<file path="src/rtl/hazard_forward_ctrl.sv">
// Hazard/forwarding controller for the 5-stage MIPS pipeline, with mult/div busy sequencing.
// Optional stall-cycle performance counter enabled by defining HFC_PERF_CNT_EN.
module hazard_forward_ctrl #(
    parameter int MULT_CYCLES = 5,
    parameter int DIV_CYCLES  = 10,
    parameter int CNT_W       = 4
) (
    input  logic        clk,
    input  logic        reset,
    input  logic [4:0]  rs_D,
    input  logic [4:0]  rt_D,
    input  logic [1:0]  tuse_rs_D,
    input  logic [1:0]  tuse_rt_D,
    input  logic [4:0]  a3_D,
    input  logic [1:0]  res_D,
    input  logic [1:0]  md_op_D,
    input  logic        flush,
    output logic        stall,
    output logic [1:0]  fwd_rs_E_src,
    output logic [1:0]  fwd_rt_E_src,
    output logic [31:0] stall_cnt
);
    localparam logic [1:0] RES_NONE = 2'd0;
    localparam logic [1:0] RES_ALU  = 2'd1;
    localparam logic [1:0] RES_LOAD = 2'd2;
    localparam logic [1:0] RES_LINK = 2'd3;

    localparam logic [1:0] MD_NONE = 2'd0;
    localparam logic [1:0] MD_MULT = 2'd1;
    localparam logic [1:0] MD_DIV  = 2'd2;

    localparam logic [1:0] SEL_RD   = 2'd0;
    localparam logic [1:0] SEL_AO   = 2'd1;
    localparam logic [1:0] SEL_PC8  = 2'd2;
    localparam logic [1:0] SEL_WD   = 2'd3;

    localparam logic [CNT_W-1:0] CNT_MULT = CNT_W'(MULT_CYCLES);
    localparam logic [CNT_W-1:0] CNT_DIV  = CNT_W'(DIV_CYCLES);

    logic [4:0]       r_rs_E, r_rt_E, r_a3_E, r_a3_M, r_a3_W;
    logic [1:0]       r_res_E, r_res_M, r_res_W, r_md_E;
    logic [CNT_W-1:0] r_busy_cnt;

    logic       w_live_E, w_live_M, w_live_W;
    logic [1:0] w_tnew_E, w_tnew_M;
    logic       w_md_hz, w_md_start;
    logic [1:0] w_hz;
    logic [4:0] w_src_D [2];
    logic [1:0] w_tuse_D [2];
    logic [4:0] w_src_E [2];
    logic [1:0] w_fwd [2];

    assign w_live_E = (r_a3_E != 5'd0) && (r_res_E != RES_NONE);
    assign w_live_M = (r_a3_M != 5'd0) && (r_res_M != RES_NONE);
    assign w_live_W = (r_a3_W != 5'd0) && (r_res_W != RES_NONE);

    // Cycles until the producer's result reaches a forwardable stage.
    assign w_tnew_E = (r_res_E == RES_LOAD) ? 2'd2 :
                      (r_res_E == RES_NONE) ? 2'd0 : 2'd1;
    assign w_tnew_M = (r_res_M == RES_LOAD) ? 2'd1 : 2'd0;

    assign w_src_D[0]  = rs_D;
    assign w_src_D[1]  = rt_D;
    assign w_tuse_D[0] = tuse_rs_D;
    assign w_tuse_D[1] = tuse_rt_D;
    assign w_src_E[0]  = r_rs_E;
    assign w_src_E[1]  = r_rt_E;

    genvar gi;
    generate
        for (gi = 0; gi < 2; gi++) begin : g_src
            assign w_hz[gi] = (w_src_D[gi] != 5'd0) && (w_tuse_D[gi] != 2'd3) &&
                              ((w_live_E && (r_a3_E == w_src_D[gi]) && (w_tnew_E > w_tuse_D[gi])) ||
                               (w_live_M && (r_a3_M == w_src_D[gi]) && (w_tnew_M > w_tuse_D[gi])));

            // A load sitting in M has no data yet, so it falls through to the W check.
            assign w_fwd[gi] =
                (w_src_E[gi] != 5'd0 && w_live_M && r_a3_M == w_src_E[gi] && r_res_M == RES_ALU)  ? SEL_AO  :
                (w_src_E[gi] != 5'd0 && w_live_M && r_a3_M == w_src_E[gi] && r_res_M == RES_LINK) ? SEL_PC8 :
                (w_src_E[gi] != 5'd0 && w_live_W && r_a3_W == w_src_E[gi])                        ? SEL_WD  :
                                                                                                    SEL_RD;
        end
    endgenerate

    assign w_md_start   = (r_md_E == MD_MULT) || (r_md_E == MD_DIV);
    assign w_md_hz      = (md_op_D != MD_NONE) && ((r_busy_cnt != '0) || w_md_start);
    assign stall        = w_hz[0] | w_hz[1] | w_md_hz;
    assign fwd_rs_E_src = w_fwd[0];
    assign fwd_rt_E_src = w_fwd[1];

    always_ff @(posedge clk) begin
        if (reset) begin
            r_rs_E  <= '0;
            r_rt_E  <= '0;
            r_a3_E  <= '0;
            r_res_E <= '0;
            r_md_E  <= '0;
            r_a3_M  <= '0;
            r_res_M <= '0;
            r_a3_W  <= '0;
            r_res_W <= '0;
        end else begin
            r_a3_W  <= r_a3_M;
            r_res_W <= r_res_M;
            r_a3_M  <= flush ? 5'd0 : r_a3_E;
            r_res_M <= flush ? RES_NONE : r_res_E;
            if (stall || flush) begin
                r_rs_E  <= '0;
                r_rt_E  <= '0;
                r_a3_E  <= '0;
                r_res_E <= '0;
                r_md_E  <= '0;
            end else begin
                r_rs_E  <= rs_D;
                r_rt_E  <= rt_D;
                r_a3_E  <= a3_D;
                r_res_E <= res_D;
                r_md_E  <= md_op_D;
            end
        end
    end

    // The unit keeps counting through a flush; only a flushed start is suppressed.
    always_ff @(posedge clk) begin
        if (reset) begin
            r_busy_cnt <= '0;
        end else if (r_md_E == MD_MULT && !flush) begin
            r_busy_cnt <= CNT_MULT;
        end else if (r_md_E == MD_DIV && !flush) begin
            r_busy_cnt <= CNT_DIV;
        end else if (r_busy_cnt != '0) begin
            r_busy_cnt <= r_busy_cnt - CNT_W'(1);
        end
    end

`ifdef HFC_PERF_CNT_EN
    logic [31:0] r_stall_cnt;

    always_ff @(posedge clk) begin
        if (reset) begin
            r_stall_cnt <= '0;
        end else if (stall && r_stall_cnt != 32'hFFFF_FFFF) begin
            r_stall_cnt <= r_stall_cnt + 32'd1;
        end
    end

    assign stall_cnt = r_stall_cnt;
`else
    assign stall_cnt = 32'd0;
`endif

endmodule

</file>
<file path="config.mk">
export PLATFORM = asap7
export DESIGN_NAME = hazard_forward_ctrl
export DESIGN_NICKNAME = d
export VERILOG_FILES = /design/src/rtl/hazard_forward_ctrl.sv
export SDC_FILE = /design/constraint.sdc
export NUM_CORES = 1
export LEC_CHECK = 0
export BUFFER_PORTS_ARGS = -buffer_cell BUFx2_ASAP7_75t_R
export CORE_MARGIN = 1.5
export CORE_UTILIZATION = 58
export CORNER = BC
export DETAILED_ROUTE_END_ITERATION = 10
export GPL_ROUTABILITY_DRIVEN = 0
export GPL_TIMING_DRIVEN = 0
export PLACE_DENSITY = 0.88
export REMOVE_ABC_BUFFERS = 1
export SLEW_MARGIN = 20
export SYNTH_ARGS = -nofsm -noshare
export SYNTH_HDL_FRONTEND = slang
export SYNTH_SLANG_ARGS = --single-unit
</file>
<file path="constraint.sdc">
# times in ps, capacitances in fF
create_clock -name clk -period 470 [get_ports clk]
set_input_delay 23.5 -clock clk [delete_from_list [all_inputs] [get_ports clk]]
set_output_delay 23.5 -clock clk [all_outputs]
set_load 5 [all_outputs]
</file>
<file path="asap7_excerpts/config.mk">
# From asap7/config.mk (excerpt)
# A value set with ?= is a default, which the design's own settings replace.
export DONT_USE_CELLS          = *x1p*_ASAP7* *xp*_ASAP7*
export DONT_USE_CELLS          += SDF* ICG*
export MIN_ROUTING_LAYER       ?= M2
export MIN_CLK_ROUTING_LAYER   ?= M4
export MAX_ROUTING_LAYER       ?= M7
</file>
<file path="asap7_excerpts/tech.lef">
# From asap7/lef/asap7_tech_1x_201209.lef (excerpt)
LAYER M2
  TYPE ROUTING ;
  DIRECTION HORIZONTAL ;
  WIDTH 0.018 ;
  PITCH 0.045 0.036 ;
END M2
LAYER M3
  TYPE ROUTING ;
  DIRECTION VERTICAL ;
  PITCH 0.036 ;
  WIDTH 0.018 ;
END M3
LAYER M4
  TYPE ROUTING ;
  DIRECTION HORIZONTAL ;
  PITCH 0.048 ;
  WIDTH 0.024 ;
END M4
LAYER M5
  TYPE ROUTING ;
  DIRECTION VERTICAL ;
  PITCH 0.048 ;
  WIDTH 0.024 ;
END M5
LAYER M6
  TYPE ROUTING ;
  DIRECTION HORIZONTAL ;
  PITCH 0.064 ;
  WIDTH 0.032 ;
END M6
LAYER M7
  TYPE ROUTING ;
  DIRECTION VERTICAL ;
  PITCH 0.064 ;
  WIDTH 0.032 ;
  TYPE ROUTING ;
  DIRECTION VERTICAL ;
END M7
# From asap7/lef/asap7sc7p5t_28_R_1x_220121a.lef (excerpt)
SITE asap7sc7p5t
  CLASS CORE ;
  SIZE 0.054 BY 0.270 ;
END asap7sc7p5t
</file>
<file path="asap7_excerpts/setRC.tcl">
# From asap7/setRC.tcl (excerpt)
# Resistance in kohm and capacitance in fF, per um of wire. Final timing uses extracted values instead.
set_layer_rc -layer M2 -resistance 4.62311E-02 -capacitance 1.84542E-01
set_layer_rc -layer M3 -resistance 3.63251E-02 -capacitance 1.53955E-01
set_layer_rc -layer M4 -resistance 2.03083E-02 -capacitance 1.89434E-01
set_layer_rc -layer M5 -resistance 1.93005E-02 -capacitance 1.71593E-01
set_layer_rc -layer M6 -resistance 1.18619E-02 -capacitance 1.76146E-01
set_layer_rc -layer M7 -resistance 1.25311E-02 -capacitance 1.47030E-01
set_wire_rc -signal -resistance 3.23151E-02 -capacitance 1.73323E-01
set_wire_rc -clock -resistance 5.13971E-02 -capacitance 1.44549E-01
</file>
<file path="asap7_excerpts/cells.lib">
/* Excerpt of the cell library that the flow read, with its values unchanged. Cells: for some kinds
   of gate, the type with the most instances after synthesis of the first run. Some cells of the
   worst setup path after synthesis of the first run are included. Delay tables are given for some
   arcs of that path, cut to the rows and columns near its slews and loads. Of an arc's conditions,
   only those that set its delay on the path are kept. Further tables are examples, with their first
   few index points only. Units and nominal conditions, the same in each file, are given once. Other
   cells, attributes and tables are omitted. */
/* asap7/lib/NLDM/asap7sc7p5t_AO_RVT_FF_nldm_211120.lib.gz */
library (asap7sc7p5t_AO_RVT_FF_nldm_211120) {
  delay_model : table_lookup;
  capacitive_load_unit (1,ff);
  leakage_power_unit : "1pW";
  time_unit : "1ps";
  voltage_unit : "1V";
  nom_temperature : 0;
  nom_voltage : 0.77;
  operating_conditions (PVT_0P77V_0C) {
    process : 1;
    temperature : 0;
    voltage : 0.77;
  }
  lu_table_template (delay_template_7x7_x1) {
    variable_1 : input_net_transition;
    variable_2 : total_output_net_capacitance;
  }
  cell (AO221x2_ASAP7_75t_R) {
    area : 0.16038;
    pin (Y) {
      direction : output;
      function : "(A1 * A2) + (B1 * B2) + (C)";
      max_capacitance : 92.16;
      timing () {
        related_pin : "B2";
        timing_sense : positive_unate;
        timing_type : combinational;
        when : "(A1 * !A2 * B1 * !C)";
        cell_fall (delay_template_7x7_x1) {
          index_1 ("5, 10, 20");
          index_2 ("1.44, 2.88");
          values ( \
            "24.1876, 27.1272", \
            "25.4126, 28.367", \
            "28.2397, 31.187" \
          );
        }
      }
    }
    pin (A1) {
      direction : input;
      capacitance : 0.523944;
      rise_capacitance : 0.516695;
      fall_capacitance : 0.523944;
    }
    pin (A2) {
      direction : input;
      capacitance : 0.489429;
      rise_capacitance : 0.487333;
      fall_capacitance : 0.489429;
    }
    pin (B1) {
      direction : input;
      capacitance : 0.570629;
      rise_capacitance : 0.570541;
      fall_capacitance : 0.570629;
    }
    pin (B2) {
      direction : input;
      capacitance : 0.537131;
      rise_capacitance : 0.537131;
      fall_capacitance : 0.532441;
    }
    pin (C) {
      direction : input;
      capacitance : 0.533998;
      rise_capacitance : 0.526702;
      fall_capacitance : 0.533998;
    }
  }
}
/* asap7/lib/NLDM/asap7sc7p5t_INVBUF_RVT_FF_nldm_220122.lib.gz */
library (asap7sc7p5t_INVBUF_RVT_FF_nldm_211120) {
  lu_table_template (delay_template_7x7_x1) {
    variable_1 : input_net_transition;
    variable_2 : total_output_net_capacitance;
  }
  cell (BUFx2_ASAP7_75t_R) {
    area : 0.0729;
    leakage_power () {
      value : 86.9786;
    }
    pin (Y) {
      direction : output;
      function : "A";
      max_capacitance : 92.16;
    }
    pin (A) {
      direction : input;
      capacitance : 0.577042;
      rise_capacitance : 0.577042;
      fall_capacitance : 0.576706;
    }
  }
  cell (BUFx6f_ASAP7_75t_R) {
    area : 0.1458;
    pin (Y) {
      direction : output;
      function : "A";
      max_capacitance : 184.32;
      timing () {
        related_pin : "A";
        timing_sense : positive_unate;
        timing_type : combinational;
        cell_fall (delay_template_7x7_x1) {
          index_1 ("5, 10, 20");
          index_2 ("2.88, 5.76, 11.52, 23.04");
          values ( \
            "11.6621, 13.293, 16.0337, 20.8956", \
            "13.3651, 14.9841, 17.745, 22.5971", \
            "16.4406, 18.0847, 20.795, 25.6444" \
          );
        }
      }
    }
    pin (A) {
      direction : input;
      capacitance : 1.33316;
      rise_capacitance : 1.33316;
      fall_capacitance : 1.32962;
    }
  }
}
/* asap7/lib/NLDM/asap7sc7p5t_SIMPLE_RVT_FF_nldm_211120.lib.gz */
library (asap7sc7p5t_SIMPLE_RVT_FF_nldm_250407) {
  lu_table_template (delay_template_7x7) {
    variable_1 : input_net_transition;
    variable_2 : total_output_net_capacitance;
  }
  power_lut_template (power_template_7x7) {
    variable_1 : input_transition_time;
    variable_2 : total_output_net_capacitance;
  }
  cell (AND5x1_ASAP7_75t_R) {
    area : 0.11664;
    cell_leakage_power : 56.8964;
    leakage_power () {
      value : 56.8964;
    }
    pin (Y) {
      direction : output;
      function : "(A * B * C * D * E)";
      max_capacitance : 368.64;
    }
    pin (A) {
      direction : input;
      capacitance : 0.565781;
      rise_capacitance : 0.563914;
      fall_capacitance : 0.565781;
    }
    pin (B) {
      direction : input;
      capacitance : 0.521039;
      rise_capacitance : 0.521039;
      fall_capacitance : 0.510908;
    }
    pin (C) {
      direction : input;
      capacitance : 0.519626;
      rise_capacitance : 0.519626;
      fall_capacitance : 0.508592;
    }
    pin (D) {
      direction : input;
      capacitance : 0.519304;
      rise_capacitance : 0.519304;
      fall_capacitance : 0.507665;
    }
    pin (E) {
      direction : input;
      capacitance : 0.560405;
      rise_capacitance : 0.560405;
      fall_capacitance : 0.547897;
    }
  }
  cell (NAND3x1_ASAP7_75t_R) {
    area : 0.16038;
    pin (Y) {
      direction : output;
      function : "(!A) + (!B) + (!C)";
      max_capacitance : 46.08;
      timing () {
        related_pin : "A";
        timing_sense : negative_unate;
        timing_type : combinational;
        cell_rise (delay_template_7x7) {
          index_1 ("5, 10, 20");
          index_2 ("1.44, 2.88, 5.76");
          values ( \
            "9.28674, 13.3664, 21.1675", \
            "10.8343, 14.9172, 22.7867", \
            "13.8669, 18.2093, 26.0992" \
          );
        }
      }
    }
    pin (A) {
      direction : input;
      capacitance : 1.42068;
      rise_capacitance : 1.41627;
      fall_capacitance : 1.42068;
    }
    pin (B) {
      direction : input;
      capacitance : 1.38196;
      rise_capacitance : 1.38196;
      fall_capacitance : 1.33708;
    }
    pin (C) {
      direction : input;
      capacitance : 1.33341;
      rise_capacitance : 1.33341;
      fall_capacitance : 1.28371;
    }
  }
  cell (NOR2x1_ASAP7_75t_R) {
    area : 0.08748;
    cell_leakage_power : 45.8729;
    leakage_power () {
      value : 45.8729;
    }
    pin (Y) {
      direction : output;
      function : "(!A * !B)";
      max_capacitance : 46.08;
    }
    pin (A) {
      direction : input;
      capacitance : 1.08944;
      rise_capacitance : 1.05275;
      fall_capacitance : 1.08944;
    }
    pin (B) {
      direction : input;
      capacitance : 1.10419;
      rise_capacitance : 1.10419;
      fall_capacitance : 1.10223;
    }
  }
  cell (OR5x1_ASAP7_75t_R) {
    area : 0.11664;
    pin (Y) {
      direction : output;
      function : "(A) + (B) + (C) + (D) + (E)";
      max_capacitance : 46.08;
      timing () {
        related_pin : "E";
        timing_sense : positive_unate;
        timing_type : combinational;
        cell_fall (delay_template_7x7) {
          index_1 ("5, 10, 20");
          index_2 ("0.72, 1.44");
          values ( \
            "31.5083, 34.6834", \
            "32.3439, 35.5111", \
            "33.7983, 36.968" \
          );
        }
      }
    }
    pin (A) {
      direction : input;
      capacitance : 0.56734;
      rise_capacitance : 0.56734;
      fall_capacitance : 0.565436;
    }
    pin (B) {
      direction : input;
      capacitance : 0.522478;
      rise_capacitance : 0.511084;
      fall_capacitance : 0.522478;
    }
    pin (C) {
      direction : input;
      capacitance : 0.520474;
      rise_capacitance : 0.508527;
      fall_capacitance : 0.520474;
    }
    pin (D) {
      direction : input;
      capacitance : 0.52088;
      rise_capacitance : 0.508005;
      fall_capacitance : 0.52088;
    }
    pin (E) {
      direction : input;
      capacitance : 0.561649;
      rise_capacitance : 0.547954;
      fall_capacitance : 0.561649;
    }
  }
  cell (XNOR2x1_ASAP7_75t_R) {
    area : 0.17496;
    pin (Y) {
      direction : output;
      function : "(A * B) + (!A * !B)";
      max_capacitance : 46.08;
      timing () {
        related_pin : "A";
        timing_sense : positive_unate;
        timing_type : combinational;
        when : "B";
        cell_fall (delay_template_7x7) {
          index_1 ("5, 10, 20");
          index_2 ("0.72, 1.44");
          values ( \
            "13.1358, 14.6932", \
            "14.6472, 16.2286", \
            "17.2066, 18.868" \
          );
        }
      }
    }
    pin (A) {
      direction : input;
      capacitance : 1.68122;
      rise_capacitance : 1.63658;
      fall_capacitance : 1.68122;
    }
    pin (B) {
      direction : input;
      capacitance : 1.69924;
      rise_capacitance : 1.68495;
      fall_capacitance : 1.69924;
    }
  }
  cell (XOR2x2_ASAP7_75t_R) {
    area : 0.16038;
    cell_leakage_power : 157.72;
    leakage_power () {
      value : 157.72;
    }
    pin (Y) {
      direction : output;
      function : "(A * !B) + (!A * B)";
      max_capacitance : 92.16;
      internal_power () {
        related_pin : "B";
        rise_power (power_template_7x7) {
          index_1 ("5, 10");
          index_2 ("1.44, 2.88");
          values ( \
            "1.3127, 1.32641", \
            "1.30027, 1.31675" \
          );
        }
      }
    }
    pin (A) {
      direction : input;
      capacitance : 0.995826;
      rise_capacitance : 0.918719;
      fall_capacitance : 0.995826;
    }
    pin (B) {
      direction : input;
      capacitance : 1.08174;
      rise_capacitance : 1.08174;
      fall_capacitance : 1.0752;
    }
  }
}
/* asap7/lib/NLDM/asap7sc7p5t_SEQ_RVT_FF_nldm_220123.lib */
library (asap7sc7p5t_SEQ_RVT_FF_nldm_220123) {
  lu_table_template (delay_template_7x7) {
    variable_1 : input_net_transition;
    variable_2 : total_output_net_capacitance;
  }
  power_lut_template (passive_power_template_7x1) {
    variable_1 : input_transition_time;
  }
  cell (DFFHQNx1_ASAP7_75t_R) {
    area : 0.2916;
    leakage_power () {
      value : 150.698;
    }
    pin (QN) {
      direction : output;
      function : "IQN";
      max_capacitance : 46.08;
      timing () {
        related_pin : "CLK";
        timing_sense : non_unate;
        timing_type : rising_edge;
        cell_fall (delay_template_7x7) {
          index_1 ("5, 10");
          index_2 ("0.72, 1.44");
          values ( \
            "32.221, 35.789", \
            "33.746, 37.3171" \
          );
        }
      }
    }
    pin (CLK) {
      direction : input;
      capacitance : 0.52201;
      rise_capacitance : 0.517449;
      fall_capacitance : 0.52201;
      internal_power () {
        when : "(!D * !QN)";
        fall_power (passive_power_template_7x1) {
          index_1 ("5, 10");
          values ( \
            "0.729938, 0.724046" \
          );
        }
      }
    }
    pin (D) {
      direction : input;
      capacitance : 0.62135;
      rise_capacitance : 0.62135;
      fall_capacitance : 0.619256;
    }
    ff (IQN,IQNN) {
      clocked_on : "CLK";
      next_state : "!D";
    }
  }
}
</file>
Word-level counts from Yosys, hierarchy flattened
Cells that the tools add are included.
{"block": "op_classes", "n_addsub": 1, "magnitude_cmp": 4, "n_eq_ne": 16, "mux": 12, "bitwise": 2, "reduce_logical": 54}
{"operator": "5-bit equality test", "count": 8}
{"operator": "5-bit nonzero test", "count": 7}
{"operator": "1-bit logical AND", "count": 30}
{"operator": "2-bit two-way mux", "count": 7}
{"operator": "2-bit nonzero test", "count": 5}
{"operator": "2-bit equality test (second input constant)", "count": 4}
{"operator": "4-bit two-way mux", "count": 2}
{"operator": "2-bit OR reduction", "count": 3}
{"operator": "1-bit logical OR", "count": 5}
{"operator": "2-bit by 1-bit equality test with 1-bit output (second input constant)", "count": 2}
{"operator": "1-bit by 2-bit > comparator with 1-bit output", "count": 2}
{"operator": "2-bit > comparator", "count": 2}
{"operator": "2-bit inequality test (second input constant)", "count": 2}
{"operator": "4-bit nonzero test", "count": 1}
{"operator": "4-bit by 1-bit subtractor with 4-bit output (second input constant)", "count": 1}
{"operator": "3-bit two-way mux", "count": 1}
{"operator": "3-bit nonzero test", "count": 1}
{"operator": "2-bit logical NOT", "count": 1}
{"operator": "1-bit two-way mux", "count": 2}
{"operator": "1-bit bitwise OR", "count": 2}
{"operator": "1-bit logical NOT", "count": 1}
{"block": "word_totals", "regBits": 37, "in_bits": 26, "out_inout_bits": 37, "wordCells": 100}

Depth between registers and ports, before layout
Gate-level depths: netlist of the first run.
{"block": "logic_depth", "depth_word": 11, "depth_mapped": 7, "depth_no_buf": 5}

Worst setup path before layout of the first run
Ideal clock, no wire load.
{"block": "synth_path", "path_kind": "reg-to-output", "start": "register r_a3_M[4]", "end": "output stall", "arrival_ps": 192.9, "required_time_ps": 446.5, "path_slack_ps": 253.6, "stages_incl_launch_ff": 8, "path_buffers": 2, "path_cell_list": "DFFHQNx1 BUFx6f XNOR2x1 OR5x1 OR5x1 AO221x2 BUFx6f NAND3x1"}
{"block": "synth_via", "elab_chain_len": 8, "word_cells_on_any_way": 14, "classes_between": "eq/ne (2); bitwise (2); reduce/logical (10)"}
{"item": "start: declaration", "line_no": "40", "source": "logic [4:0] r_rs_E, r_rt_E, r_a3_E, r_a3_M, r_a3_W;"}
{"item": "start signal: assignment", "line_no": "105", "source": "r_a3_M <= flush ? 5'd0 : r_a3_E;"}
{"item": "5-bit nonzero test", "line_no": "54", "source": "assign w_live_M = (r_a3_M != 5'd0) && (r_res_M != RES_NONE);"}
{"item": "1-bit logical AND", "line_no": "54"}
{"item": "1-bit logical AND (2 in series)", "line_no": "74", "source": "(w_live_M && (r_a3_M == w_src_D[gi]) && (w_tnew_M > w_tuse_D[gi])));"}
{"item": "1-bit logical OR", "line_no": "73", "source": "((w_live_E && (r_a3_E == w_src_D[gi]) && (w_tnew_E > w_tuse_D[gi])) ||"}
{"item": "1-bit logical AND", "line_no": "72", "source": "assign w_hz[gi] = (w_src_D[gi] != 5'd0) && (w_tuse_D[gi] != 2'd3) &&"}
{"item": "1-bit bitwise OR * (2 in series)", "line_no": "87", "source": "assign stall = w_hz[0] | w_hz[1] | w_md_hz;"}
{"item": "end: declaration", "line_no": "18", "source": "output logic stall,"}
Mark *: on every way between the ends. The rest lies on a longest branch, timed or not.

Worst setup path in the final report of the first run
Ends and elaborated chain as after synthesis.

Cells and area after synthesis of the first run, for the excerpt's cell types
{"cell_type": "BUFx2", "count": 43, "area_um2": 3.135}
{"cell_type": "DFFHQNx1", "count": 37, "area_um2": 10.789}
{"cell_type": "AND5x1", "count": 24, "area_um2": 2.799}
{"cell_type": "XOR2x2", "count": 22, "area_um2": 3.528}
{"cell_type": "NOR2x1", "count": 19, "area_um2": 1.662}
{"cell_type": "BUFx6f", "count": 3, "area_um2": 0.437}
{"cell_type": "OR5x1", "count": 2, "area_um2": 0.233}
{"cell_type": "XNOR2x1", "count": 1, "area_um2": 0.175}
{"cell_type": "AO221x2", "count": 1, "area_um2": 0.160}
{"cell_type": "NAND3x1", "count": 1, "area_um2": 0.160}
{"cell_type": "other types (18)", "count": 76, "area_um2": 7.800}
{"cell_type": "total", "count": 229, "area_um2": 30.880}

Slew, load and delay along the worst setup path after synthesis of the first run
Ideal clock, no wire load.
{"block": "synth_launch", "path_kind": "reg-to-output", "launch_clk_at_ps": 0.0}
{"cell_type": "DFFHQNx1", "arc": "CLK to QN", "edges": "rise to fall", "input_slew_ps": 0.0, "output_load_fF": 1.33, "cell_delay_ps": 33.7, "t_out_ps": 33.7}
{"cell_type": "BUFx6f", "arc": "A to Y", "edges": "fall to fall", "input_slew_ps": 16.7, "output_load_fF": 6.83, "cell_delay_ps": 17.6, "t_out_ps": 51.3}
{"cell_type": "XNOR2x1", "arc": "A to Y", "edges": "fall to fall", "input_slew_ps": 9.4, "output_load_fF": 0.56, "cell_delay_ps": 14.1, "t_out_ps": 65.4}
{"cell_type": "OR5x1", "arc": "E to Y", "edges": "fall to fall", "input_slew_ps": 8.3, "output_load_fF": 0.56, "cell_delay_ps": 31.4, "t_out_ps": 96.8}
{"cell_type": "OR5x1", "arc": "E to Y", "edges": "fall to fall", "input_slew_ps": 10.8, "output_load_fF": 0.53, "cell_delay_ps": 31.6, "t_out_ps": 128.4}
{"cell_type": "AO221x2", "arc": "B2 to Y", "edges": "fall to fall", "input_slew_ps": 10.3, "output_load_fF": 2.66, "cell_delay_ps": 28.0, "t_out_ps": 156.4}
{"cell_type": "BUFx6f", "arc": "A to Y", "edges": "fall to fall", "input_slew_ps": 13.7, "output_load_fF": 6.02, "cell_delay_ps": 16.2, "t_out_ps": 172.6}
{"cell_type": "NAND3x1", "arc": "A to Y", "edges": "fall to rise", "input_slew_ps": 8.7, "output_load_fF": 5.00, "cell_delay_ps": 20.3, "t_out_ps": 192.9}
{"block": "synth_capture", "arrival_ps": 192.9, "required_time_ps": 446.5, "path_slack_ps": 253.6}

==> results of run 1 <==
[power by group]
part / switching (W) / internal [W] / leakage, nW
Clock: 0.0000367 / 0.0000224 / 0.348
Combinational: 0.0000654 / 0.0000699 / 13.4
Sequential: 0.0000158 / 0.000141 / 6.07
Total: 0.000118 / 0.000233 / 19.8
[cells in the final DEF (no fill, tap or decap), types with 2 or more instances in the layout]
master,n
AO22x1,2
INVx1,11
AO221x1,3
XOR2x2,22
OAI22x1,2
AND2x2,3
XNOR2x2,12
NOR2x1,19
OR5x1,2
DFFHQNx1,37
BUFx2,52
OA211x2,2
AO21x1,8
NOR3x1,2
NAND2x1,3
AND3x1,3
OR3x1,11
TIELOx1,32
OR2x2,2
AOI21x1,2
AND5x1,24
OR4x1,7
[cells by family after synthesis]
| group | synth area share (%) |
|---|---|
| buffers and inverters | 13.41 |
| other | 0.1416 |
| xor gates and xnor gates | 18.22 |
| DFF | 34.94 |
| and+or+nand+nor | 25.31 |
| AOI/OAI and AO/OA | 7.979 |
[final timing paths]
path / from / cells after the start / endpoint / slack, ps
max: r_a3_M[4]$_SDFF_PP0_ / 6 / stall / 168
min: rt_D[2] / 2 / r_rt_E[2]$_SDFF_PP0_ / 1
max reg2reg: r_a3_M[4]$_SDFF_PP0_ / 5 / r_a3_E[1]$_SDFF_PP0_ / 246
min reg2reg: r_res_E[1]$_SDFF_PP0_ / 1 / r_res_M[1]$_SDFF_PP0_ / 41
[Yosys cell counts, types with 7 or more instances]
library cell | number | area [sq um]
INVx1 | 11 | 0.4811
BUFx2 | 43 | 3.135
XNOR2x2 | 12 | 1.925
NOR2x1 | 19 | 1.662
AND5x1 | 24 | 2.799
OR4x1 | 7 | 0.7144
OR3x1 | 11 | 0.9623
DFFHQNx1 | 37 | 10.79
AO21x1 | 8 | 0.6998
XOR2x2 | 22 | 3.528
[layout make-up]
type                    count  area share [%]
multi-input cells         133           46.95
flip-flops and latches     37           31.84
repair buffers             44           9.466
well taps                  52           4.475
tie cells                  32           4.131
clock buffers               8           1.721
inverters                  11           1.420
[sequential cells by signal, indices dropped and copies added, names as in the netlist]
signal / count
r_a3_E: 5
r_a3_M: 5
r_a3_W: 5
r_rs_E: 5
r_rt_E: 5
r_busy_cnt: 4
r_md_E: 2
r_res_E: 2
r_res_M: 2
r_res_W: 2
[stage by stage]
step	worst slack (ps)	std cells	utilization [%]	instance area (sq um)
2_1_floorplan	241.1	213	-	28.58
3_3_place_gp	218.4	295	63.55	32.28
3_5_place_dp	217.9	295	63.55	32.28
4_1_cts	172.7	313	66.13	33.59
5_1_grt	163.6	317	66.70	33.88
6_report	168.0	317	66.70	33.88
[worst max-delay path, cell delays in order, from the launching register on]
cell and delay (ps):
DFFHQNx1 63, XNOR2x1 23, OR5x1 33, OR5x1 33, AO221x2 43, NAND3x1 16, BUFx2 24
[routing by layer]
layer  global-route usage [%]  up-vias  wire length [um]
M6                          0        0                 0
M4                      3.088       39                59
M2                      10.59     1066               181
M1                          -      808                 -
M5                      3.154        0                35
M7                          0        -                 0
M3                      13.34      137               281
[repair_timing]
item | in CTS | in global routing
endpoints found under the hold margin | 10 | 4
setup buffers | 0 | 0
hold buffers | 10 | 4
==> reports/metrics.csv, run 1 <==
stage,metric,value,unit
status,status,completed,
global_routing,grt_pass1_wl,876,um
power_and_ir_drop,leakage,19.77,nW
worst_setup_path,critPathMaxFanout,20,
floorplanning,fp-row-count,26,
global_routing,grt.overflow.total,0,
power_and_ir_drop,power,0.0003511,W
routing,viasPerCell,6.467,
timing,hold_viol,0,
clock_network,clock_latency,38,ps
timing,fin_worst_skew,3.600,ps
synthesis,synthDistinctLibCells,28,
synthesis,syn_area,30.88,sq um
synthesis,synth-warning-count,1,
routing,drt-total-wl,557,um
timing,rsz0062_at_grt,false,
clock_network,cts_sinks,37,
timing,final_max_slew_viol_count,0,
finish,area_growth,9.728,%
timing,tightest_slew,93.48,ps
timing,min_period,302.0,ps
routing,drc,0,
timing,min_period_over_period,64.25,%
timing,setup_violations,0,
routing,wire_per_inst,1.757,um
hold_path,hold_class,in -> reg,
routing,drt_first_iter_violations,19,
power_and_ir_drop,irDropWorstVdd,1.971,mV
timing,fin_tns_setup,0,ps
placement,port_buffers,30,
finish,multi_input_area,15.91,sq um
floorplanning,die_w,10.30,um
clock_network,cts_tree,done,
synthesis,ys_seq_elements,37,
timing,max_freq,3311,MHz
routing,dr.pass1.iters,3,
power_and_ir_drop,p_per_area,10360,nW/um^2
worst_setup_path,crit_required,447,ps
clock_network,cts.repair.resized,0,
finish,final_nets,290,
floorplanning,core,50.80,sq um
worst_setup_path,crit_type,reg -> out,
worst_setup_path,cp-end-kind,output port,
clock_network,htreeDepth,2,
global_routing,grt_pass1_vias,1975,
clock_network,clk_pin_slew,24,ps
floorplanning,die-area,106.0,sq um
finish,fillers,244,
floorplanning,pin_count,63,
flow_run,drv_cap,0,
worst_setup_path,cp_data_arrival_time,278,ps
timing,holdWs,1.319,ps
floorplanning,start_util,60.79,%
clock_network,cts_root_buffer,BUFx2,
finish,register_area,10.79,sq um
synthesis,postSynthAreaPerCell,0.1348,sq um
timing,max_slew_margin,70.79,%
routing,ant_nets,0,
synthesis,async_reset_ff_share,0,%
synthesis,synth_ff_type,DFFHQNx1,
placement,dp.final_hpwl,436.9,um
floorplanning,die_h,10.30,um
clock_network,cts_buffers,5,
routing,vias,2050,
worst_setup_path,crit_path_start_kind,flop,
global_routing,grt_usage,6.206,%
synthesis,seq_area_frac_synth,34.94,%
clock_network,cts.path.max_buffers,2,
finish,drive_gt1_share,35.85,%
global_routing,grt_max_degree,21,
synthesis,postSynthCellCount,229,
finish,antenna_cells,0,
Note: power is estimated with default switching activity, not from simulation.
==> run 2, diff against run 1 <==
ABC_AREA = 1   (was unset)
CORE_UTILIZATION = 50   (was 58)
PLACE_DENSITY = 0.8   (was 0.88)
clock period = 260 ps   (was 470 ps; I/O delays follow)
==> run 2 against run 1 <==
Global-route usage decreased by 0.64 points; synthesized area increased by 14%; clock skew decreased by 0.46 ps; sequential power increased by 74%; register-to-register slack got worse by 210 ps; critical path depth increased by 2; critical endpoint is now fwd_rt_E_src[1]; largest power group unchanged.
==> reports/metrics.csv, run 2 <==
stage,metric,value,unit,change
finish,multi_input_area,19.33,sq um,+22%
worst_setup_path,worstPathCellList,XNOR2x2 > NAND2x1 > NOR2x1 > AND3x1 > NAND2x1 > OR2x2 > AOI21x1 > BUFx2,,
routing,drt_first_iter_violations,26,,+7
clock_network,cts.path.max_buffers,2,,unchanged
routing,vias,2122,,+3.5%
worst_setup_path,cp_common_cell,NAND2x1,,
routing,wl_m3,286,um,+1.8%
synthesis,async_reset_ff_share,0,%,unchanged
clock_network,postCtsSetupRepairBufs,0,,unchanged
worst_setup_path,crit_required,247,ps,-200 ps
timing,max_freq,4050,MHz,
synthesis,postSynthAreaPerCell,0.1256,sq um,-6.9%
clock_network,cts_buffers,5,,unchanged
routing,drc,0,,unchanged
synthesis,synth_ff_type,DFFHQNx1,,
worst_setup_path,cp_data_arrival_time,234,ps,-45 ps
worst_setup_path,path_buf_inv,1,,unchanged
synthesis,syn_area,35.17,sq um,+14%
timing,setup_violations,0,,unchanged
global_routing,grt.overflow.total,0,,unchanged
routing,drt-total-wl,565,um,+1.4%
timing,fin_tns_setup,0,ps,unchanged
placement,postPlaceCellArea,37.03,sq um,+15%
global_routing,grt_pass1_vias,2116,,+7.1%
power_and_ir_drop,leakage,23.46,nW,+19%
finish,antenna_cells,0,,unchanged
placement,dp.final_hpwl,464.7,um,+6.4%
global_routing,grt_pass1_wl,898,um,+2.5%
synthesis,synthDistinctLibCells,29,,+3.6%
synthesis,synth.top_cell.area_share,30.68,%,-4.3 points
synthesis,ys_seq_elements,37,,unchanged
timing,final_max_slew_viol_count,0,,unchanged
placement,port_buffers,30,,unchanged
timing,hold_viol,0,,unchanged
clock_network,cts_root_buffer,BUFx2,,
finish,register_area,10.79,sq um,unchanged
global_routing,grt_max_degree,20,,-4.8%
worst_setup_path,cp-end-kind,output port,,
clock_network,clock_latency,38,ps,about the same
routing,wire_per_inst,1.420,um,-19%
finish,design_area,39.98,sq um,+18%
timing,min_period,246.9,ps,
floorplanning,fp-row-count,30,,+15%
finish,post-route-util,58.97,%,-7.7 points
worst_setup_path,slowest_delay,63,ps,about the same
synthesis,postSynthCellCount,280,,+22%
clock_network,cts_tree,done,,
synthesis,synth-warning-count,1,,unchanged
routing,wl_m4,62,um,+5.1%
finish,layout_commonest_cell,BUFx2,,
clock_network,clk_pin_slew,25,ps,about the same
synthesis,synthTopCellsByCount,"DFFHQNx1, NOR2x1, INVx1",,
floorplanning,pin_count,63,,unchanged
worst_setup_path,crit_path_start_kind,flop,,
worst_setup_path,critPathMaxFanout,6,,-70%
timing,tightest_slew,129.1,ps,+35.59 ps
worst_setup_path,cp_top_family,simple AND/OR/NAND/NOR gates,,
floorplanning,die-area,129.6,sq um,+22%
clock_network,htreeDepth,2,,unchanged
timing,holdWs,0.9403,ps,-0.3789 ps
power_and_ir_drop,p_per_area,16790,nW/um^2,+62%
status,status,completed,,
timing,fin_worst_skew,3.137,ps,-0.4630 ps
floorplanning,core,67.80,sq um,+33%
finish,drive_gt1_share,36.39,%,+0.54 points
worst_setup_path,slowest_stage,DFFHQNx1,,
routing,ant_nets,0,,unchanged
routing,viasPerCell,5.332,,-18%
routing,dr.pass1.iters,4,,+1
synthesis,synth_largest_area_cell,DFFHQNx1,,
routing,wl_m2,186,um,+2.8%
hold_path,hold_class,in -> reg,,
clock_network,cts_sinks,37,,unchanged
floorplanning,die_h,11.39,um,+11%
floorplanning,start_util,51.87,%,-8.9 points
synthesis,seq_area_frac_synth,30.68,%,-4.3 points
power_and_ir_drop,irDropWorstVdd,4.453,mV,+130%
finish,layout_common_cells,"BUFx2, NOR2x1, DFFHQNx1",,
timing,rsz0062_at_grt,false,,
worst_setup_path,crit_type,reg -> out,,
global_routing,grt_usage,5.571,%,-0.64 points
flow_run,drv_cap,0,,unchanged
timing,min_period_over_period,94.98,%,
timing,max_slew_margin,59.67,%,-11 points
synthesis,synth.area.top_cells,"DFFHQNx1, NOR2x1, XOR2x2",,
finish,final_nets,363,,+25%
finish,area_growth,13.68,%,
finish,fillers,327,,+34%
floorplanning,die_w,11.39,um,+11%
-- run 2: cell count changes after synthesis, moves of 8 or more --
cell	before	now
NOR2x2	0	11
NOR2x1	19	37
AND2x2	3	11
NAND2x1	3	25
AND5x1	24	0
OR3x1	11	2
INVx1	11	36
BUFx2	43	33
-- run 2: final cells by class --
cell class / instances / area share [%]
Clock buffer: 8 / 2.079
Inverter: 36 / 3.939
Multi-Input combinational cell: 166 / 48.36
Sequential cell: 37 / 26.99
Tap cell: 60 / 4.376
Tie cell: 32 / 3.501
Timing Repair Buffer: 59 / 10.76
-- run 2: timing repair --
action                                  CTS  global route
endpoints found under the setup margin    0             0
hold buffers                             28             1
endpoints found under the hold margin    26             1
resized for setup                         0             0
-- run 2: where the power goes --
| part | internal [W] | switching (W) | leakage, nW |
|---|---|---|---|
| Combinational | 0.000119 | 0.000138 | 16.8 |
| Sequential | 0.000251 | 0.0000226 | 6.07 |
| Clock | 0.0000703 | 0.0000709 | 0.620 |
-- run 2: per-layer routing --
layer	vias to the layer above	share of wire, %	track usage (%)
M1	883	-	-
M2	1093	33	9.957
M3	111	51	11.70
M4	35	11	3.143
M5	0	5.3	2.362
M6	0	0	0
M7	-	0	0
-- run 2: metrics by stage --
| step | power, W | worst slack, ps | cells |
|---|---|---|---|
| 4_1_cts | 0.0006712 | 11.66 | 397 |
| 3_3_place_gp | 0.0005262 | 35.42 | 361 |
| 3_5_place_dp | 0.0005289 | 33.97 | 361 |
| 2_1_floorplan | 0.0004948 | 49.21 | 271 |
| 6_report | 0.0006712 | 13.06 | 398 |
| 5_1_grt | 0.0006909 | 3.940 | 398 |
-- run 2: cells by family after synthesis --
group           after synthesis  share of synthesized area, %
flops                        37                         30.68
compound gates               24                         8.126
simple gates                107                         30.47
buf+inv                      76                         14.22
other cells                   1                        0.1244
xor+xnor                     35                         16.38
-- run 2: worst paths after layout --
| path | to | slack (ps) | depth (start not counted) | from |
|---|---|---|---|---|
| setup / recovery | fwd_rt_E_src[1] | 13 | 8 | r_a3_M[1]$_SDFF_PP0_ |
| hold / removal | r_md_E[0]$_SDFF_PP0_ | 0.9 | 4 | md_op_D[0] |
| setup reg to reg | r_md_E[1]$_SDFF_PP0_ | 35 | 8 | r_a3_M[1]$_SDFF_PP0_ |
| hold reg to reg | r_res_M[1]$_SDFF_PP0_ | 45 | 2 | r_res_E[1]$_SDFF_PP0_ |
-- run 2: tightest hold or removal path: cells and delay by family --
kind / cells / cell delay (ps)
and+or+nand+nor: 1 / 9
buffers and inverters: 3 / 30
==> run 3, diff against run 2 <==
CELL_PAD_IN_SITES_DETAIL_PLACEMENT = 1   (was unset)
CELL_PAD_IN_SITES_GLOBAL_PLACEMENT = 1   (was unset)
CORE_UTILIZATION = 38   (was 50)
PLACE_DENSITY = 0.78   (was 0.8)
SLEW_MARGIN = unset   (was 20)
==> run 3 against run 2 <==
Sequential power about the same; largest cell class unchanged; critical path type unchanged; clock skew fell by 0.093 ps; global-route usage decreased by 0.63 points; combinational power hardly changed; first-iteration DRC count decreased by 3.8%; sequential cell count stayed put; worst hold slack better by 1.5 ps; sequential share of layout area fell by 0.20 points.
==> reports/metrics.csv, run 3 (same netlist as run 2, synthesis figures left out) <==
stage,metric,value,unit,change
finish,layout_commonest_cell,BUFx2,,
worst_setup_path,worstPathCellList,XNOR2x2 > NAND2x1 > NOR2x1 > AND3x1 > NAND2x1 > OR2x2 > AOI21x1 > BUFx2,,
timing,max_freq,4005,MHz,-1.1%
clock_network,cts_tree,done,,
routing,drt-total-wl,631,um,+12%
global_routing,grt_pass1_vias,2195,,+3.7%
worst_setup_path,slowest_delay,63,ps,about the same
status,status,completed,,
global_routing,grt_pass1_wl,1026,um,+14%
clock_network,clock_latency,38,ps,about the same
clock_network,cts.path.max_buffers,2,,unchanged
timing,final_max_slew_viol_count,0,,unchanged
routing,ant_nets,0,,unchanged
timing,tightest_slew,130.1,ps,+1.039 ps
clock_network,cts_buffers,5,,unchanged
clock_network,htreeDepth,2,,unchanged
finish,area_growth,14.51,%,
hold_path,hold_class,in -> reg,,
power_and_ir_drop,p_per_area,16730,nW/um^2,-0.34%
power_and_ir_drop,switching_power,0.0002342,W,+1.1%
floorplanning,pin_count,63,,unchanged
finish,post-route-util,44.58,%,-14 points
finish,layout_common_cells,"BUFx2, NOR2x1, DFFHQNx1",,
routing,drt_first_iter_violations,25,,-3.8%
routing,dr.pass1.iters,2,,-2
worst_setup_path,cp_common_cell,NAND2x1,,
global_routing,grt_usage,4.946,%,-0.63 points
floorplanning,fp-row-count,35,,+17%
power_and_ir_drop,swShare,34.76,%,+0.24 points
routing,viasPerCell,5.137,,-3.6%
global_routing,grt.overflow.total,0,,unchanged
worst_setup_path,path_buf_inv,1,,unchanged
worst_setup_path,ff2ff_setup_slack,32,ps,-3 ps
finish,register_area,10.79,sq um,unchanged
floorplanning,die-area,159.3,sq um,+23%
floorplanning,core,90.32,sq um,+33%
power_and_ir_drop,irDropWorstVdd,3.987,mV,-10%
placement,port_buffers,30,,unchanged
global_routing,grt_max_degree,20,,unchanged
clock_network,postCtsSetupRepairBufs,0,,unchanged
power_and_ir_drop,pwr-share-comb,38.4,%,+0.2 points
worst_setup_path,cp_top_family,simple AND/OR/NAND/NOR gates,,
routing,wire_per_inst,1.547,um,+8.9%
power_and_ir_drop,seqPwrFrac,40.6,%,about the same
clock_network,cts_root_buffer,BUFx2,,
clock_network,clk_pin_slew,24,ps,about the same
finish,multi_input_area,19.33,sq um,unchanged
timing,rsz0062_at_grt,false,,
timing,fin_tns_setup,0,ps,unchanged
timing,hold_viol,0,,unchanged
worst_setup_path,crit_required,247,ps,about the same
worst_setup_path,crit_type,reg -> out,,
power_and_ir_drop,p_clk_share,21.0,%,about the same
timing,max_slew_margin,59.34,%,-0.32 points
placement,dp.final_hpwl,519.7,um,+12%
floorplanning,start_util,38.93,%,-13 points
worst_setup_path,cp-end-kind,output port,,
timing,fin_worst_skew,3.044,ps,-0.09331 ps
worst_setup_path,slowest_stage,DFFHQNx1,,
finish,fillers,611,,+87%
finish,drive_gt1_share,36.39,%,unchanged
worst_setup_path,critPathMaxFanout,6,,unchanged
flow_run,drv_cap,0,,unchanged
timing,setup_violations,0,,unchanged
timing,min_period_over_period,96.03,%,+1.1 points
worst_setup_path,cp_data_arrival_time,237,ps,+3 ps
floorplanning,die_h,12.62,um,+11%
finish,final_nets,363,,unchanged
power_and_ir_drop,leakage,23.46,nW,unchanged
routing,vias,2096,,-1.2%
power_and_ir_drop,internal-power,0.0004395,W,about the same
routing,drc,0,,unchanged
clock_network,cts_sinks,37,,unchanged
finish,antenna_cells,0,,unchanged
worst_setup_path,crit_path_start_kind,flop,,
floorplanning,die_w,12.62,um,+11%
timing,min_period,249.7,ps,+2.752 ps
run 3: final timing paths:
check	startpoint	end	depth (start not counted)
max reg2reg	r_res_M[0]$_SDFF_PP0_	r_rs_E[2]$_SDFF_PP0_	9
min reg2reg	r_res_E[1]$_SDFF_PP0_	r_res_M[1]$_SDFF_PP0_	2
max	r_a3_M[1]$_SDFF_PP0_	fwd_rt_E_src[1]	8
min	reset	r_a3_W[2]$_SDFF_PP0_	3
run 3: layout make-up:
class / count / share of cell area [%]
Clock buffer: 8 / 2.064
Inverter: 36 / 3.910
Tie cell: 32 / 3.476
Sequential cell: 37 / 26.79
Multi-Input combinational cell: 166 / 48.01
Tap cell: 70 / 5.069
Timing Repair Buffer: 59 / 10.68
run 3: metal layers:
| metal | vias up | global-route usage, % | wire [um] |
|---|---|---|---|
| M1 | 885 | - | - |
| M2 | 1091 | 9.347 | 226 |
| M3 | 84 | 10.50 | 324 |
| M4 | 36 | 2.480 | 53 |
| M5 | 0 | 1.692 | 26 |
| M6 | 0 | 0 | 0 |
| M7 | - | 0 | 0 |
run 3: through the flow:
| step | std cells | cell area, sq um | total power, W | hold slack [ps] | setup WS [ps] |
|---|---|---|---|---|---|
| 2_1_floorplan | 271 | 33.10 | 0.0004948 | 8.206 | 49.21 |
| 3_3_place_gp | 371 | 37.32 | 0.0005278 | 27.39 | 33.86 |
| 3_5_place_dp | 371 | 37.32 | 0.0005317 | 27.90 | 31.42 |
| 4_1_cts | 407 | 40.20 | 0.0006750 | 0.04822 | 9.072 |
| 5_1_grt | 408 | 40.27 | 0.0006956 | 1.389 | 0.2719 |
| 6_report | 408 | 40.27 | 0.0006737 | 2.470 | 10.31 |
run 3: what timing repair did:
action / 4_1_cts / 5_1_grt
gates resized for setup: 0 / 0
endpoints found under the hold margin: 26 / 1
hold buffers: 28 / 1
run 3: power by group through the flow:
stage | Combinational (W) | Sequential [W] | Clock (W)
finish | 0.000259 | 0.000273 | 0.000141
CTS | 0.000259 | 0.000274 | 0.000143
global placement | 0.000246 | 0.000282 | 0
global route | 0.000270 | 0.000276 | 0.000150
detailed placement | 0.000249 | 0.000283 | 0
floorplan | 0.000215 | 0.000280 | 0
run 3: worst min-delay path, cell delays in order:
cell	delay (ps)
BUFx2	10
BUFx2	21
NOR2x1	9
